`src/rtl/fpga_io_pkg.sv`:
```
// Shared board I/O package.
// Holds the serializer state encoding, the result word width used at
// instantiation, and the slow-clock half period of the key/slow-clock generator.
package fpga_io_pkg;

   typedef enum logic [1:0] {
      IDLE  = 2'd0,
      ALIGN = 2'd1,
      SHIFT = 2'd2,
      STOP  = 2'd3
   } ser_state_t;

   localparam int RESULT_W   = 8;
   localparam int CLK_R_HALF = 2500;

endpackage

```
`src/rtl/result_serializer_if.sv`:
```
// Bundle between the result producer / push source and the serial transmitter.
//   data_in, data_valid, push        : producer -> serializer
//   tx_data, tx_frame, busy, pending,
//   done                             : serializer -> GPIO / observer
// master = producer/observer side, slave = serializer side.
interface result_serializer_if #(
   parameter int DATA_W = 8
) ();

   logic [DATA_W-1:0] data_in;
   logic              data_valid;
   logic              push;
   logic              tx_data;
   logic              tx_frame;
   logic              busy;
   logic              pending;
   logic              done;

   modport master (
      output data_in, data_valid, push,
      input  tx_data, tx_frame, busy, pending, done
   );

   modport slave (
      input  data_in, data_valid, push,
      output tx_data, tx_frame, busy, pending, done
   );

endinterface

```
`src/rtl/result_serializer_edge_det.sv`:
```
// Generic edge detector: registers the previous level of a signal that is
// already synchronous to clk and reports rise/fall combinationally.
//   clk, rstn : clock, asynchronous active-low reset
//   clr       : synchronous clear, forces the stored level to RST_LVL
//   level     : sampled signal
//   rise/fall : one-cycle strobes while the new level differs from the stored one
module edge_det #(
   parameter logic RST_LVL = 1'b1
) (
   input  logic clk,
   input  logic rstn,
   input  logic clr,
   input  logic level,
   output logic rise,
   output logic fall
);

   logic level_d_reg;

   always_ff @(posedge clk or negedge rstn) begin
      if (!rstn) begin
         level_d_reg <= RST_LVL;
      end else if (clr) begin
         level_d_reg <= RST_LVL;
      end else begin
         level_d_reg <= level;
      end
   end

   assign rise = ~level_d_reg &  level;
   assign fall =  level_d_reg & ~level;

endmodule

```
`src/rtl/result_serializer.sv`:
```
// Serial result transmitter.
// Latches a result word, waits for a push pulse, then shifts the word out
// MSB-first on tx_data. Bits change one cycle after each falling edge of the
// slow clock clk_R so a receiver can sample on clk_R rising edges. tx_frame
// brackets the bits; after one further clk_R period with the frame low, done
// pulses for one cycle and busy drops.
//   clk   : system clock (also clocks the push and clk_R sources)
//   rstn  : asynchronous active-low reset
//   en    : block enable; low synchronously returns everything to reset state
//   clk_R : slow clock level, synchronous to clk
//   bus   : slave side of result_serializer_if
module result_serializer
   import fpga_io_pkg::*;
#(
   parameter int DATA_W = RESULT_W
) (
   input  logic                clk,
   input  logic                rstn,
   input  logic                en,
   input  logic                clk_R,
   result_serializer_if.slave  bus
);

   localparam int CNT_W = $clog2(DATA_W + 1);

   ser_state_t        state_reg,    state_next;
   logic [DATA_W-1:0] hold_reg,     hold_next;
   logic [DATA_W-1:0] shreg_reg,    shreg_next;
   logic [CNT_W-1:0]  cnt_reg,      cnt_next;
   logic              tx_data_reg,  tx_data_next;
   logic              tx_frame_reg, tx_frame_next;
   logic              busy_reg,     busy_next;
   logic              pending_reg,  pending_next;
   logic              done_reg,     done_next;

   logic              fall;
   logic              clk_r_rise_unused;

   // Previous clk_R level resets high, so a low level straight out of reset or
   // re-enable is seen as a falling edge, just as the generator would produce.
   edge_det #(
      .RST_LVL (1'b1)
   ) u_clk_r_edge (
      .clk   (clk),
      .rstn  (rstn),
      .clr   (~en),
      .level (clk_R),
      .rise  (clk_r_rise_unused),
      .fall  (fall)
   );

   always_comb begin
      state_next    = state_reg;
      hold_next     = hold_reg;
      shreg_next    = shreg_reg;
      cnt_next      = cnt_reg;
      tx_data_next  = tx_data_reg;
      tx_frame_next = tx_frame_reg;
      busy_next     = busy_reg;
      pending_next  = pending_reg;
      done_next     = 1'b0;

      case (state_reg)
         IDLE: begin
            // push without a waiting word is dropped; push while busy never
            // reaches here, so it cannot queue.
            if (bus.push && pending_reg) begin
               shreg_next   = hold_reg;
               pending_next = 1'b0;
               busy_next    = 1'b1;
               state_next   = ALIGN;
            end
         end
         ALIGN: begin
            if (fall) begin
               tx_data_next  = shreg_reg[DATA_W-1];
               tx_frame_next = 1'b1;
               shreg_next    = shreg_reg << 1;
               cnt_next      = CNT_W'(1);
               state_next    = SHIFT;
            end
         end
         SHIFT: begin
            if (fall) begin
               if (cnt_reg < CNT_W'(DATA_W)) begin
                  tx_data_next = shreg_reg[DATA_W-1];
                  shreg_next   = shreg_reg << 1;
                  cnt_next     = cnt_reg + CNT_W'(1);
               end else begin
                  tx_data_next  = 1'b0;
                  tx_frame_next = 1'b0;
                  cnt_next      = '0;
                  state_next    = STOP;
               end
            end
         end
         STOP: begin
            // Guard period: one full clk_R period with the frame low.
            if (fall) begin
               done_next  = 1'b1;
               busy_next  = 1'b0;
               state_next = IDLE;
            end
         end
         default: begin
            state_next = IDLE;
         end
      endcase

      // Capture after the FSM so an accepted push in the same cycle takes the
      // old hold, while the new word is kept and stays pending.
      if (bus.data_valid) begin
         hold_next    = bus.data_in;
         pending_next = 1'b1;
      end
   end

   always_ff @(posedge clk or negedge rstn) begin
      if (!rstn) begin
         state_reg    <= IDLE;
         hold_reg     <= '0;
         shreg_reg    <= '0;
         cnt_reg      <= '0;
         tx_data_reg  <= 1'b0;
         tx_frame_reg <= 1'b0;
         busy_reg     <= 1'b0;
         pending_reg  <= 1'b0;
         done_reg     <= 1'b0;
      end else if (!en) begin
         state_reg    <= IDLE;
         hold_reg     <= '0;
         shreg_reg    <= '0;
         cnt_reg      <= '0;
         tx_data_reg  <= 1'b0;
         tx_frame_reg <= 1'b0;
         busy_reg     <= 1'b0;
         pending_reg  <= 1'b0;
         done_reg     <= 1'b0;
      end else begin
         state_reg    <= state_next;
         hold_reg     <= hold_next;
         shreg_reg    <= shreg_next;
         cnt_reg      <= cnt_next;
         tx_data_reg  <= tx_data_next;
         tx_frame_reg <= tx_frame_next;
         busy_reg     <= busy_next;
         pending_reg  <= pending_next;
         done_reg     <= done_next;
      end
   end

   assign bus.tx_data  = tx_data_reg;
   assign bus.tx_frame = tx_frame_reg;
   assign bus.busy     = busy_reg;
   assign bus.pending  = pending_reg;
   assign bus.done     = done_reg;

endmodule

```
`src/flat_wrapper.sv`:
```
// flat-port wrapper written by rule: the top's interface ports become plain ports
module result_serializer_flat import fpga_io_pkg::*;
#(
   parameter int DATA_W = RESULT_W
)
  (clk, rstn, en, clk_R, bus_data_in, bus_data_valid, bus_push, bus_tx_data, bus_tx_frame, bus_busy, bus_pending, bus_done);
  result_serializer_if #(.DATA_W(DATA_W)) bus_i ();
  input  logic clk;
  input  logic rstn;
  input  logic en;
  input  logic clk_R;
  input wire logic [$bits(bus_i.data_in)-1:0] bus_data_in;
  input wire logic [$bits(bus_i.data_valid)-1:0] bus_data_valid;
  input wire logic [$bits(bus_i.push)-1:0] bus_push;
  output wire logic [$bits(bus_i.tx_data)-1:0] bus_tx_data;
  output wire logic [$bits(bus_i.tx_frame)-1:0] bus_tx_frame;
  output wire logic [$bits(bus_i.busy)-1:0] bus_busy;
  output wire logic [$bits(bus_i.pending)-1:0] bus_pending;
  output wire logic [$bits(bus_i.done)-1:0] bus_done;
  assign bus_i.data_in = bus_data_in;
  assign bus_i.data_valid = bus_data_valid;
  assign bus_i.push = bus_push;
  assign bus_tx_data = bus_i.tx_data;
  assign bus_tx_frame = bus_i.tx_frame;
  assign bus_busy = bus_i.busy;
  assign bus_pending = bus_i.pending;
  assign bus_done = bus_i.done;
  result_serializer #(.DATA_W(DATA_W)) u_core (.clk(clk), .rstn(rstn), .en(en), .clk_R(clk_R), .bus(bus_i));
endmodule
```
`config.mk`:
```
export PLATFORM = ihp-sg13g2
export DESIGN_NAME = result_serializer_flat
export DESIGN_NICKNAME = d
export VERILOG_FILES = /design/src/rtl/fpga_io_pkg.sv /design/src/rtl/result_serializer_if.sv /design/src/rtl/result_serializer_edge_det.sv /design/src/rtl/result_serializer.sv /design/src/flat_wrapper.sv
export SDC_FILE = /design/constraint.sdc
export NUM_CORES = 1
export LEC_CHECK = 0
export BUFFER_PORTS_ARGS = -buffer_cell sg13g2_buf_2
export CAP_MARGIN = 30
export CORE_MARGIN = 25
export CORE_UTILIZATION = 45
export CTS_CLUSTER_SIZE = 8
export DETAILED_ROUTE_END_ITERATION = 8
export GPL_ROUTABILITY_DRIVEN = 0
export GPL_TIMING_DRIVEN = 1
export HOLD_SLACK_MARGIN = 0.03
export PLACE_DENSITY = 0.66
export RECOVER_POWER = 50
export REMOVE_ABC_BUFFERS = 1
export SYNTH_ARGS = -nofsm -noshare
export SYNTH_HDL_FRONTEND = slang
export SYNTH_SLANG_ARGS = --single-unit
```
`constraint.sdc`:
```
create_clock -name clk -period 1.3 [get_ports clk]
set_clock_uncertainty 0.1 [all_clocks]
set_input_delay 0.065 -clock clk [delete_from_list [all_inputs] [get_ports clk]]
set_output_delay 0.065 -clock clk [all_outputs]
set_load 0.1 [all_outputs]
```
=== Word-level counts from Yosys, hierarchy flattened ===
Cells that the tools add are included.
Widths: inputs -> output; s select.

* Register bits: 28
* Input port bits: 14
* Output and inout bits: 5
* Word-level logic and storage cells: 79

* Add/subtract/negate cells: 1
* $lt $le $gt $ge: 1
* Equal/unequal tests: 15
* Muxes and demuxes: 42
* Bitwise gates (word level): 2
* Reductions and logical operators: 8

{| class="wikitable"
|+ Operator list
! kind !! count
|-
| $mux 8 || 7
|-
| $pmux 8 s3 || 1
|-
| $mux 1 || 19
|-
| $mux 4 || 4
|-
| $ne 3x2->1 const B || 5
|-
| $mux 2 || 6
|-
| $ne 3x1->1 const B || 4
|-
| $reduce_and 5->1 || 2
|-
| $pmux 2 s4 || 1
|-
| $pmux 4 s2 || 1
|-
| $pmux 1 s2 || 3
|-
| $reduce_and 3->1 || 2
|-
| $add 4x1->4 const B || 1
|-
| $eq 2x2->1 const B || 2
|-
| $lt 4x4->1 const B || 1
|-
| $ne 4x1->1 const B || 1
|-
| $reduce_and 4->1 || 1
|-
| $ne 3x3->1 const B || 1
|-
| $eq 2x1->1 const B || 1
|-
| $logic_not 2->1 || 1
|-
| $ne 2x1->1 const B || 1
|-
| $reduce_and 2->1 || 1
|-
| $and 1x1->1 || 1
|-
| $logic_and 1x1->1 || 1
|-
| $not 1->1 || 1
|}

=== Logic depth before layout (Yosys ltp) ===
Gate-level depths: netlist (run 1).

* Depth after elaboration: 5
* Depth in mapped cells: 6
* Depth with buffers taken out: 4

=== By module ===
From an unflattened synthesis (run 1), not the netlist that was laid out.

* Cell total of the unflattened synthesis: 152
* Area total of the unflattened synthesis: 2560.1 um2

{| class="wikitable"
|+ Modules (own cells, without submodules)
! module !! instances !! cells each !! area each (um2) !! sequential area each (um2)
|-
| result_serializer || 1 || 148 || 2487.5 || 1322.7
|-
| edge_det || 1 || 4 || 72.6 || 49.0
|}

=== Worst setup path after synthesis (run 1) ===
No wires, ideal clock.

* Path type: reg-to-reg
* Start: register u_core.pending_reg, in the netlist u_core.bus.pending
* End: register u_core.shreg_reg[1]
* Library setup time: 122 ps
* Data arrival time: 1022 ps
* Data required time: 1078 ps
* Slack: 56 ps
* Cell stages (with the launch flop): 6
* Path buffers: 1
* Clock period less this slack: 1244 ps
* Path through: dfrbpq_1 nand2_1 nand3_1 o21ai_1 buf_1 mux2_1

* Longest elaborated chain between the ends: 3

{| class="wikitable"
|+ Ends and longest elaborated chain
! element !! RTL line !! RTL
|-
| start: declaration || result_serializer.sv:33 || <nowiki>logic pending_reg, pending_next;</nowiki>
|-
| start signal: assignment || result_serializer.sv:147 || <nowiki>pending_reg <= pending_next;</nowiki>
|-
| $logic_and 1x1->1 || result_serializer.sv:67 || <nowiki>if (bus.push && pending_reg) begin</nowiki>
|-
| $ne 3x2->1 (no source line) || n/a ||
|-
| $reduce_and 5->1 (no source line) || n/a ||
|-
| end signal: assignment || result_serializer.sv:142 || <nowiki>shreg_reg <= shreg_next;</nowiki>
|-
| end: declaration || result_serializer.sv:28 || <nowiki>logic [DATA_W-1:0] shreg_reg, shreg_next;</nowiki>
|}

No other way between the ends.
A chain may end at the register's enable or synchronous reset.

=== Worst setup path after layout (run 1) ===
* Start: input clk_R
* End: register u_core.shreg_reg[3]

* Longest elaborated chain between the ends: 4
* Elaborated cells on any way between the ends: 5
* Classes of those cells: eq/ne: 2; bitwise: 2; reduce/logical: 1

{| class="wikitable"
|+ Ends and longest elaborated chain
! element !! RTL line !! RTL
|-
| start: declaration || flat_wrapper.sv:11 || <nowiki>input logic clk_R;</nowiki>
|-
| $not 1->1 * || result_serializer_edge_det.sv:31 || <nowiki>assign fall = level_d_reg & ~level;</nowiki>
|-
| $and 1x1->1 * || result_serializer_edge_det.sv:31 ||
|-
| $ne 3x2->1 (no source line) || n/a ||
|-
| $reduce_and 5->1 (no source line) * || n/a ||
|}

Every way passes the cells marked *; elsewhere a longest branch is shown, timed or not.

==> results of run 1 <==
-- repair_timing --
action	in CTS	in global routing
setup endpoints to repair	0	9
resized for setup	0	1
hold endpoints to repair	13	0
setup buffers	0	2
hold buffers	13	0
-- how the worst max path moves through the flow --
stage / cells past startpoint / slack (ns) / to / start
2_1_floorplan: 4 / 0.04 / u_core.shreg_reg[0] / u_core.state_reg[0]
3_3_place_gp: 5 / 0.14 / u_core.cnt_reg[3] / u_core.state_reg[0]
3_5_place_dp: 5 / 0.15 / u_core.shreg_reg[0] / u_core.state_reg[1]
4_1_cts: 7 / 0.05 / u_core.shreg_reg[3] / clk_R
5_1_grt: 6 / 0.01 / u_core.shreg_reg[1] / u_core.state_reg[1]
6_report: 7 / 0.09 / u_core.shreg_reg[3] / clk_R
-- area by class of cell --
cell class                      instances  area, um2  share of cell area [%]
Sequential cell                        28       1370                    45.5
Multi-Input combinational cell        110       1030                    34.3
Timing Repair Buffer                   51        508                    16.9
Clock buffer                            5       72.6                    2.41
Inverter                                5       27.2                   0.904
-- per-stage QoR --
stage / hold WS [ns] / instances
2_1_floorplan: 0.0179 / 143
3_3_place_gp: 0.102 / 179
3_5_place_dp: 0.106 / 179
4_1_cts: 0.0620 / 197
5_1_grt: 0.0983 / 199
6_report: 0.0991 / 199
-- metal layers --
metal / share of wire [%] / vias up / wire, um / track usage [%]
Metal5: 0 / - / 0 / 0
Metal4: 1.2 / 0 / 49 / 0
Metal3: 43 / 7 / 1790 / 6.02
Metal2: 56 / 500 / 2300 / 10.3
Metal1: - / 626 / - / -
-- worst reg2reg max path, stage delays in order (launching register included) --
cell	delay, ns
sg13g2_dfrbpq_1	0.24
sg13g2_buf_1	0.14
sg13g2_xor2_1	0.13
sg13g2_buf_1	0.16
sg13g2_nand2_1	0.08
sg13g2_a21oi_1	0.09
sg13g2_mux2_1	0.11
-- synth_stat cells --
library cell | number | share of area (%)
sg13g2_nand2b_1 | 3 | 1.1
sg13g2_nand4_1 | 2 | 0.86
sg13g2_buf_1 | 6 | 1.7
sg13g2_o21ai_1 | 15 | 5.3
sg13g2_buf_16 | 1 | 1.8
sg13g2_nand2_1 | 35 | 10
sg13g2_a21oi_1 | 20 | 7.1
sg13g2_xnor2_1 | 2 | 1.1
sg13g2_nand3b_1 | 2 | 1.0
sg13g2_nor4_1 | 1 | 0.43
sg13g2_nor2_1 | 8 | 2.3
sg13g2_xor2_1 | 1 | 0.57
sg13g2_buf_8 | 1 | 0.93
sg13g2_or2_1 | 3 | 1.1
sg13g2_and3_1 | 1 | 0.50
sg13g2_nand3_1 | 3 | 1.1
sg13g2_and2_1 | 2 | 0.71
sg13g2_nor3_1 | 2 | 0.71
sg13g2_and4_2 | 1 | 0.64
sg13g2_inv_1 | 5 | 1.1
sg13g2_nor2b_1 | 1 | 0.36
sg13g2_mux2_1 | 8 | 5.7
sg13g2_dfrbpq_1 | 28 | 54
-- cell families (layout without fill, tap and decap cells) --
kind of cell              after synthesis  after routing  synth area share (%)
AOI/OAI and AO/OA                      35             35                  12.5
xor gates and xnor gates                3              3                  1.71
buffers and inverters                  13             61                  5.49
DFF                                    28             28                  53.9
muxes                                   8              8                  5.71
and+or+nand+nor                        64             64                  20.7
-- power groups by stage --
stage | Combinational, mW | Sequential, mW | Clock, mW
4_1_cts | 0.276 | 1.26 | 0.328
2_1_floorplan | 0.128 | 1.31 | 0
5_1_grt | 0.303 | 1.27 | 0.364
6_report | 0.275 | 1.26 | 0.314
3_3_place_gp | 0.248 | 1.28 | 0
3_5_place_dp | 0.252 | 1.28 | 0
==> results, run 1 <==
- For this design the top-level I/O count stands at 19.
- The nature of the critical path startpoint is an input port.
- In this run, synthesis produced a sequential element count of 28.
- Counting every instance in the synthesized netlist gives 151.
- The number of rows created at floorplan is 19.
- Net switching is between 10% and 20% of the power.
- The least setup slack across all paths after layout is ~0.094 ns.
- The stage delay of the slowest cell on the critical path is 0.34 ns.
- The clock drives 28 sinks.
- The critical path's most frequent cell is sg13g2_o21ai_1.
- The initial antenna violation count is 0.
- The total count of hold-check failures in the final report is 0.
- The power density over cell area is about 600 nW/um2.
- After detailed routing, the average wire length per cell comes to roughly 21 um.
- The largest fanout of any net on the critical path is 8.
- Based on the critical path, the design can be clocked at up to 0.829 GHz.
- The class of the most critical setup path is in -> reg.
- The post-synthesis instance area is 2540 um2.
- The number of routed nets with antenna violations is 0.
- The worst register-to-register path begins at u_core.state_reg[1].
- Internal power comes to 1.50 mW.
- The headroom to the max-slew limit is 83.1%.
- The pre-antenna-repair detailed-routing pass consisted of 4 iterations.
- The run finished with clean final reports.
- Measured along the y axis, the die boundary spans approximately 130 um.
- The width of the die is approximately 130 um.
- Once layout is done, the placed cells without fillers occupy 3010 um2.
- The starting DRC count in detailed routing is 93.
- The total overflow left after global routing is 0.
- The max-fanout violation count was 0.
- The post-route netlist has 8.54% of its cells at a drive strength greater than 1.
- The startpoint of the tightest hold check path is en.
- The initial cell density of the core is 47.6%.
- The number of buffers inserted by port buffering is 18.
- The floorplan step defined a die boundary enclosing 15700 um2.
- STA puts the critical path data required time at between 1 and 1.5 ns.
- The fraction of power consumed by combinational cells is between 10 and 15%.
- Across all layers, the routed design uses 1133 vias.
- The CTS root buffer is sg13g2_buf_4.
- The number of H-tree levels is 2.
- The signal on the critical path passes through dlygate4sd3_1, buf_1, or2_1, o21ai_1, o21ai_1, buf_2, mux2_1.
- The maximum buffer depth of the clock tree is 2.
- For this design the total switching power over the nets is 0.355 mW.
- Across the run, the number of max-cap violations was 0.
- The instance count along the most critical hold path is 3.
- For hold timing, the worst endpoint is u_core.shreg_reg[0].
- The capture point of the worst reg-to-reg path is u_core.shreg_reg[5].
- The library cells used most frequently in the layout, excluding fill and tap cells, are 35 x sg13g2_nand2_1, 28 x sg13g2_dfrbpq_1, 27 x sg13g2_buf_1, 20 x sg13g2_a21oi_1, 15 x sg13g2_o21ai_1.
- After detailed routing, the number of remaining DRC violations is 0.
- The via count of the first global-routing pass is 1191.
- Setup repair after global routing left no endpoint under its margin.
- The number of buffer and inverter stages on the critical path is 3.
- The number of fillers in the final layout is 307.
- The leakage power total is approximately 160 nW.
- The leading cell type in the layout, fill and taps excluded is sg13g2_nand2_1.
- The signed area change from the synthesized netlist to the final layout is 18.4%.
- The class of the most critical hold timing path is in -> reg.
- The later pin in the worst-skew pair is clocked with a latency of 0.19 ns.
- The worst setup slack for register-to-register paths is ~0.13 ns.
- For the worst flop-to-flop path, the logic depth is 6.
- The clock network is responsible for 17.0% of the overall power.
- Global routing used 3.95% of the available tracks.
- At the placement stage, the worst setup path has a slack of about 0.15 ns.
- The average cell area after synthesis is 16.8 um2.
- The kind of cell with the highest combined delay along the critical path is buffers and inverters.
- Power comes to 1.85 mW.
- The post-detailed-routing wire length is ~4.1 mm.
- The utilization after layout is a little under three fifths.
- The final layout contains 215 nets.
- The number of distinct standard cells referenced by the synthesized netlist is 23.
- The core region is ~5300 um2.
- The global-route wire length before repair is 7.00 mm.
- The total clock buffers created by CTS is 5.
- Across the placement rows, the number of tap cells is 0.
- On the critical path, the stage with the largest delay is an instance of sg13g2_dlygate4sd3_1.
- Sequential cells were found to cover 53.9% of the synthesized design area.
- The diode insertion count for antenna repair is 0.
- The worst-case vdd ir drop is 3.77 mV.
- For this run, the number of Yosys warnings is 1.
- The final setup TNS is 0 ns.
- The number of max-slew violations in the final report is 0.
- In this run the cell area measured after placement is 2730 um2.
- The share of total power dissipated in sequential elements is 68.2%.
- Data on the critical path arrives at its endpoint at 1.18 ns.
- The post-layout minimum cycle time is 1.21 ns.
- The period utilization is 92.8%.
- Setup violations remaining at the end of the flow were counted as 0.
- The per-cell via count in the routed design is approximately 5.7.
- The clock slew seen by the registers of the worst setup and hold paths is 0.05 ns.
- The worst setup path is captured at a flop.
- The CTS tree is done.
- The largest net degree at the start of global routing is 9.
- The transition at the pin with the smallest max-transition slack is 0.424 ns.
- The detailed-placement wirelength estimate is 3.17 mm.
(Power assumes the default switching activity.)
==> run 2, diff against run 1 <==
- MAX_ROUTING_LAYER: default -> Metal4
- SLEW_MARGIN: default -> 10
==> run 2 against run 1 <==
Against the previous run:
- sequential power about the same
- sequential cell count unchanged
- clock-buffer cell count unchanged
- clock power about the same
- first-iteration DRC count down 15%
- largest cell class unchanged
==> results, run 2 (synthesized netlist as in run 1, its figures left out) <==
- The transition at the pin with the smallest max-transition slack is 0.424 ns (+0.0000215 ns).
- The first-pass detailed-route iteration total came to 4 (unchanged).
- The critical path's most frequent cell is sg13g2_o21ai_1.
- The sequential cell area in the final layout came to 1370 um2 (unchanged).
- The instance count along the most critical hold path was 3 (unchanged).
- The total global-route track usage is 5.47% (+1.5 points).
- The number of rows created at floorplan is 19 (unchanged).
- The floorplan core area is 5340 um2 (unchanged).
- The critical path is of the in -> reg type.
- The number of H-tree levels was 2 (unchanged).
- The worst setup slack for register-to-register paths is 0.13 ns (about the same).
- The via count of the first global-routing pass is 1193 (+0.17%).
- The cell count of the worst reg-to-reg path is 6 (unchanged).
- The data required time of the worst path is 1.28 ns (about the same).
- The share of final-layout standard cells stronger than drive strength 1 is 8.54% (unchanged).
- The terminating pin of the worst hold path is u_core.shreg_reg[0].
- The stage delay of the slowest cell on the critical path is 0.34 ns (about the same).
- The leading cell type in the layout, fill and taps excluded is sg13g2_nand2_1.
- The tap cell instance count is 0 (unchanged).
- The total clock buffers created by CTS is 5 (unchanged).
- The width of the die came to 125 um (unchanged).
- The worst setup path is launched from an input port.
- The vertical die dimension is 125 um (unchanged).
- The clock network latency to the later pin of the worst-skew pair was 0.19 ns (about the same).
- The global route total overflow is 0 (unchanged).
- The routed wire length per instance is 20.8 um (-0.19%).
- The detailed-placement wirelength estimate was 3.17 mm (unchanged).
- The endpoint arrival time on the critical path is 1.19 ns (about the same).
- The full die area was 15700 um2 (unchanged).
- The number of routed nets with antenna violations is 0 (unchanged).
- The largest fanout of any net on the critical path is 8 (unchanged).
- The capture point of the worst reg-to-reg path is u_core.shreg_reg[5].
- The critical path goes through dlygate4sd3_1, buf_1, or2_1, o21ai_1, o21ai_1, buf_2, mux2_1.
- The number of buffer and inverter stages on the critical path is 3 (unchanged).
- The number of vias in the routed layout was 1138 (+0.44%).
- The net count of the finished layout is 215 (unchanged).
- The post-layout minimum cycle time is 1.21 ns (+0.00543 ns).
- The worst slack after detailed placement came to 0.148 ns (unchanged).
- The beginning of the worst register-to-register path is u_core.state_reg[1].
- The diode insertion count for antenna repair came to 0 (unchanged).
- The final setup TNS is 0 ns (unchanged).
- The per-cell via count in the routed design is 5.72 (+0.44%).
- The period utilization is 93.2% (+0.42 points).
- The maximum clock frequency came to 0.825 GHz (-0.45%).
- The tree is rooted in a sg13g2_buf_4.
- The startpoint identified for the worst hold timing path is en.
- The power density over cell area is 615 nW/um2 (about the same).
- The number of buffers inserted by port buffering is 18 (unchanged).
- The worst hold slack after final layout is 0.102 ns (+0.00292 ns).
- The number of remaining DRC errors is 0 (unchanged).
- The clock slew seen by the registers of the worst setup and hold paths is 0.05 ns (about the same).
- The max-fanout violation count is 0 (unchanged).
- The max capacitance violation total is 0 (unchanged).
- The total number of clock tree sinks is 28 (unchanged).
- The least setup slack across all paths after layout is 0.0883 ns (-0.00543 ns).
- The CTS tree is done.
- The library cells used most frequently in the layout, excluding fill and tap cells, are 35 x sg13g2_nand2_1, 28 x sg13g2_dfrbpq_1, 27 x sg13g2_buf_1, 20 x sg13g2_a21oi_1, 15 x sg13g2_o21ai_1.
- The area occupied by multi-input gates came to 1030 um2 (unchanged).
- The worst setup path is captured at a flop.
- The setup-violating endpoint count in the final report is 0 (unchanged).
- The leakage power total was 158 nW (unchanged).
- The largest net degree at the start of global routing was 9 (unchanged).
- The initial cell density of the core is 47.6% (unchanged).
- The I/O pin count is 19 (unchanged).
- The total count of hold-check failures in the final report is 0 (unchanged).
- The number of fillers in the final layout came to 307 (unchanged).
- The headroom to the max-slew limit is 83.1% (about the same).
- The global-route wire length before repair is 7.03 mm (+0.41%).
- The run finished with clean final reports.
- The utilization after layout is 56.4% (unchanged).
- The starting DRC count in detailed routing is 79 (-15%).
- The signed area change from the synthesized netlist to the final layout is 18.4% (unchanged).
- The initial antenna violation count is 0 (unchanged).
- Broken down by cell family, the worst path's largest delay share belongs to buffers and inverters.
- The worst-case vdd ir drop is 3.76 mV (-0.25%).
- The slowest stage of the critical path belongs to the cell sg13g2_dlygate4sd3_1.
- The min-delay analysis places its worst path in the category in -> reg.
- Setup repair after global routing left no endpoint under its margin.
- The post-detailed-routing wire length was 4.13 mm (-0.19%).
- The maximum buffer depth of the clock tree was 2 (unchanged).
- The number of max-slew violations in the final report is 0 (unchanged).
## run 2: worst max path at each step
stage | from | end | slack [ns] | cells past startpoint
detailed placement | u_core.state_reg[1] | u_core.shreg_reg[0] | 0.15 | 5
floorplan | u_core.state_reg[0] | u_core.shreg_reg[0] | 0.04 | 4
global placement | u_core.state_reg[0] | u_core.cnt_reg[3] | 0.14 | 5
finish | clk_R | u_core.shreg_reg[3] | 0.09 | 7
CTS | clk_R | u_core.shreg_reg[3] | 0.05 | 7
global route | u_core.state_reg[1] | u_core.shreg_reg[1] | 0.01 | 6
## run 2: power by group
part / switching [mW] / internal, mW
Combinational: 0.156 / 0.120
Sequential: 0.0271 / 1.24
Clock: 0.170 / 0.142
Total: 0.353 / 1.50
## run 2: worst register-to-register path: cells and delay by family (launching register included)
| family | cells | stage delay (ns) |
|---|---|---|
| AOI/OAI and AO/OA | 1 | 0.09 |
| and+or+nand+nor | 1 | 0.08 |
| buffers and inverters | 2 | 0.30 |
| xor gates and xnor gates | 1 | 0.13 |
| muxes | 1 | 0.11 |
| DFF | 1 | 0.24 |
## run 2: repair_timing
action                                  4_1_cts  5_1_grt
setup buffers                                 0        2
endpoints found under the setup margin        0        9
gates resized for setup                       0        1
hold buffers                                 13        0
endpoints found under the hold margin        13        0
## run 2: final cells by class
cell class	count	share of cell area (%)
clock buffer	5	2.41
inverter	5	0.904
multi-input combinational	110	34.3
sequential	28	45.5
timing repair buffer	51	16.9
## run 2: metrics by stage
step | area, um2 | power [mW] | cells
after global routing | 3010 | 1.93 | 199
after detailed placement | 2730 | 1.53 | 179
after floorplan | 2430 | 1.44 | 143
after global placement | 2730 | 1.53 | 179
final | 3010 | 1.85 | 199
after CTS | 3010 | 1.87 | 197
## run 2: routing by layer
metal	GRT usage, %	wire length [um]	up-vias
Metal3	6.02	1780	14
Metal5	-	0	-
Metal2	10.2	2280	496
Metal4	0	76	0
Metal1	-	-	628
==> run 3, diff against run 2 <==
- CORE_UTILIZATION: 45 -> 32
- PLACE_DENSITY: 0.66 -> default
- clock period: 1.3 -> 1.48 ns (I/O delays scaled with it)
==> run 3 against run 2 <==
Against the previous run:
- sequential cell count is the same
- hold slack better by 0.0047 ns
- utilization is 17 points lower
- critical path depth is 1 lower
- routed wire length down 2.9%
- global-route usage shrank 1.3 points
- critical endpoint is now u_core.hold_reg[4]
==> results, run 3 (synthesized netlist as in run 1, its figures left out) <==
- The least setup slack across all paths after layout is 0.159 ns (+0.0709 ns).
- The number of remaining DRC errors is 0 (unchanged).
- The number of fillers in the final layout was 491 (+60%).
- The area occupied by multi-input gates is 1030 um2 (unchanged).
- The number of routed nets with antenna violations was 0 (unchanged).
- The Metal3 usage in global routing is 4.83% (-1.2 points).
- The data required time of the worst path is 1.46 ns (+0.18 ns).
- The clock network power share was 16.9% (about the same).
- The diode insertion count for antenna repair is 0 (unchanged).
- The largest fanout of any net on the critical path came to 8 (unchanged).
- The tap cell instance count came to 0 (unchanged).
- The flow ran to the end, and the final reports show no timing, DRC or antenna violations.
- The global routing Metal4 resource utilization is 0% (unchanged).
- The first-pass detailed-route iteration total is 4 (unchanged).
- The total clock buffers created by CTS was 5 (unchanged).
- The number of buffers inserted by port buffering came to 18 (unchanged).
- The utilization after layout was 39.0% (-17 points).
- The switching portion of total power is 19.0% (-0.14 points).
- The net count of the finished layout came to 210 (-2.3%).
- The power density over cell area is 544 nW/um2 (-12%).
- The Metal2 layer usage reported by global route was 7.39% (-2.8 points).
- The number of rows created at floorplan is 23 (+4).
- The detailed-placement wirelength estimate is 3.05 mm (-3.7%).
- Setup repair after global routing left no endpoint under its margin.
- STA classifies the critical path endpoint as a flop.
- The via count of the first global-routing pass came to 1163 (-2.5%).
- The maximum buffer depth of the clock tree is 2 (unchanged).
- The design area is 2990 um2 (-0.60%).
- The switching power total came to 0.309 mW (-13%).
- The width of the die was 139 um (+11%).
- The transition at the pin with the smallest max-transition slack is 0.427 ns (+0.00278 ns).
- The post-placement cell area is 2700 um2 (-1.1%).
- The total number of clock tree sinks came to 28 (unchanged).
- The full die area was 19400 um2 (+24%).
- The endpoint arrival time on the critical path is 1.30 ns (+0.11 ns).
- The setup-violating endpoint count in the final report is 0 (unchanged).
- The total count of hold-check failures in the final report came to 0 (unchanged).
- The per-cell via count in the routed design is 5.75 (+0.59%).
- The floorplan core area is 7680 um2 (+44%).
- The starting DRC count in detailed routing came to 94 (+19%).
- The largest net degree at the start of global routing is 9 (unchanged).
- The post-detailed-routing wire length is 4.01 mm (-2.9%).
- The number of max-slew violations in the final report is 0 (unchanged).
- The worst hold slack after final layout is 0.107 ns (+0.00473 ns).
- The post-layout minimum cycle time is 1.32 ns.
- The period utilization is 89.2%.
- The class of the most critical hold timing path is in -> reg.
- The cell-internal power is 1.32 mW (-12%).
- The final setup TNS is 0 ns (unchanged).
- The maximum clock frequency is between 0.7 and 0.8 GHz.
- The quantity of gates resized following cts is 0 (unchanged).
- The global routing's busiest layer is Metal2.
- In the layout the commonest cells are 35 x sg13g2_nand2_1, 28 x sg13g2_dfrbpq_1, 20 x sg13g2_a21oi_1, 20 x sg13g2_buf_1, 15 x sg13g2_o21ai_1.
- The tree is rooted in a sg13g2_buf_4.
- The number of vias in the routed layout is 1116 (-1.9%).
- The max capacitance violation total came to 0 (unchanged).
- The I/O pin count was 19 (unchanged).
- The worst setup path is launched from an input port.
- The total global-route track usage came to 4.14% (-1.3 points).
- The number of H-tree levels is 2 (unchanged).
- The register share of total power is 68.1% (about the same).
- The clock slew seen by the registers of the worst setup and hold paths came to 0.04 ns (about the same).
- The worst slack after detailed placement is 0.194 ns (+0.0454 ns).
- The sequential cell area in the final layout is 1370 um2 (unchanged).
- The global route total overflow came to 0 (unchanged).
- The max-fanout violation count is 0 (unchanged).
- The vertical die dimension came to 139 um (+11%).
- The initial cell density of the core is 33.1% (-14 points).
- The signed area change from the synthesized netlist to the final layout is 17.7%.
- The leakage power total was 306 nW (+93%).
- The worst-case vdd ir drop was 3.55 mV (-5.7%).
- The fraction of power consumed by combinational cells came to 15.0% (about the same).
- The clock network latency to the later pin of the worst-skew pair was 0.20 ns (about the same).
- The class of the most critical setup path is in -> reg.
- The global-route wire length before repair is 6.69 mm (-4.8%).
- The share of final-layout standard cells stronger than drive strength 1 is 9.79% (+1.3 points).
- The headroom to the max-slew limit is 83.0% (-0.11 points).
- The library cell used most frequently in the layout, excluding fill and tap cells, is sg13g2_nand2_1.
- The initial antenna violation count is 0 (unchanged).
- The CTS tree is done.
- The routed wire length per instance was 20.7 um (-0.40%).
==> run 3: through the flow <==
stage / total power, mW / std cells
after global routing: 1.69 / 194
final: 1.63 / 194
after detailed placement: 1.34 / 175
after CTS: 1.63 / 193
after global placement: 1.34 / 175
after floorplan: 1.27 / 143
==> run 3: layer usage <==
layer | vias up | wire [um]
Metal1 | 615 | -
Metal2 | 495 | 2160
Metal3 | 6 | 1840
Metal4 | 0 | 13
Metal5 | - | 0
==> run 3: critical path, stage by stage <==
cell	delay (ns)
sg13g2_dlygate4sd3_1	0.36
sg13g2_buf_2	0.10
sg13g2_inv_1	0.14
sg13g2_buf_1	0.19
sg13g2_a21oi_1	0.06
sg13g2_dlygate4sd3_1	0.38
==> run 3: area by class of cell <==
cell class	count	share of cell area, %
Timing Repair Buffer	46	16.4
Multi-Input combinational cell	110	34.5
Inverter	5	0.909
Clock buffer	5	2.42
Sequential cell	28	45.8
==> run 3: power by group through the flow <==
stage / combinational [mW] / clock (mW) / sequential, mW
finish: 0.244 / 0.276 / 1.11
global route: 0.269 / 0.313 / 1.11
global placement: 0.217 / 0 / 1.12
detailed placement: 0.216 / 0 / 1.12
CTS: 0.237 / 0.284 / 1.11
floorplan: 0.112 / 0 / 1.15
==> run 3: worst paths after layout <==
path                                     start                         endpoint  slack (ns)  cells past startpoint
max in group asynchronous                 rstn               u_core.hold_reg[2]        0.57                      3
min in group asynchronous                 rstn  u_core.u_clk_r_edge.level_d_reg        0.43                      2
max                                         en               u_core.hold_reg[4]        0.16                      6
min                             bus_data_valid               u_core.hold_reg[2]        0.11                      4
max reg2reg                u_core.state_reg[1]              u_core.shreg_reg[5]        0.24                      6
min reg2reg                  u_core.cnt_reg[2]                u_core.cnt_reg[2]        0.20                      1
==> run 3: repair_timing <==
action,CTS,global route
endpoints found under the setup margin,0,8
setup buffers,0,1
hold buffers,13,0
hold endpoints to repair,15,0
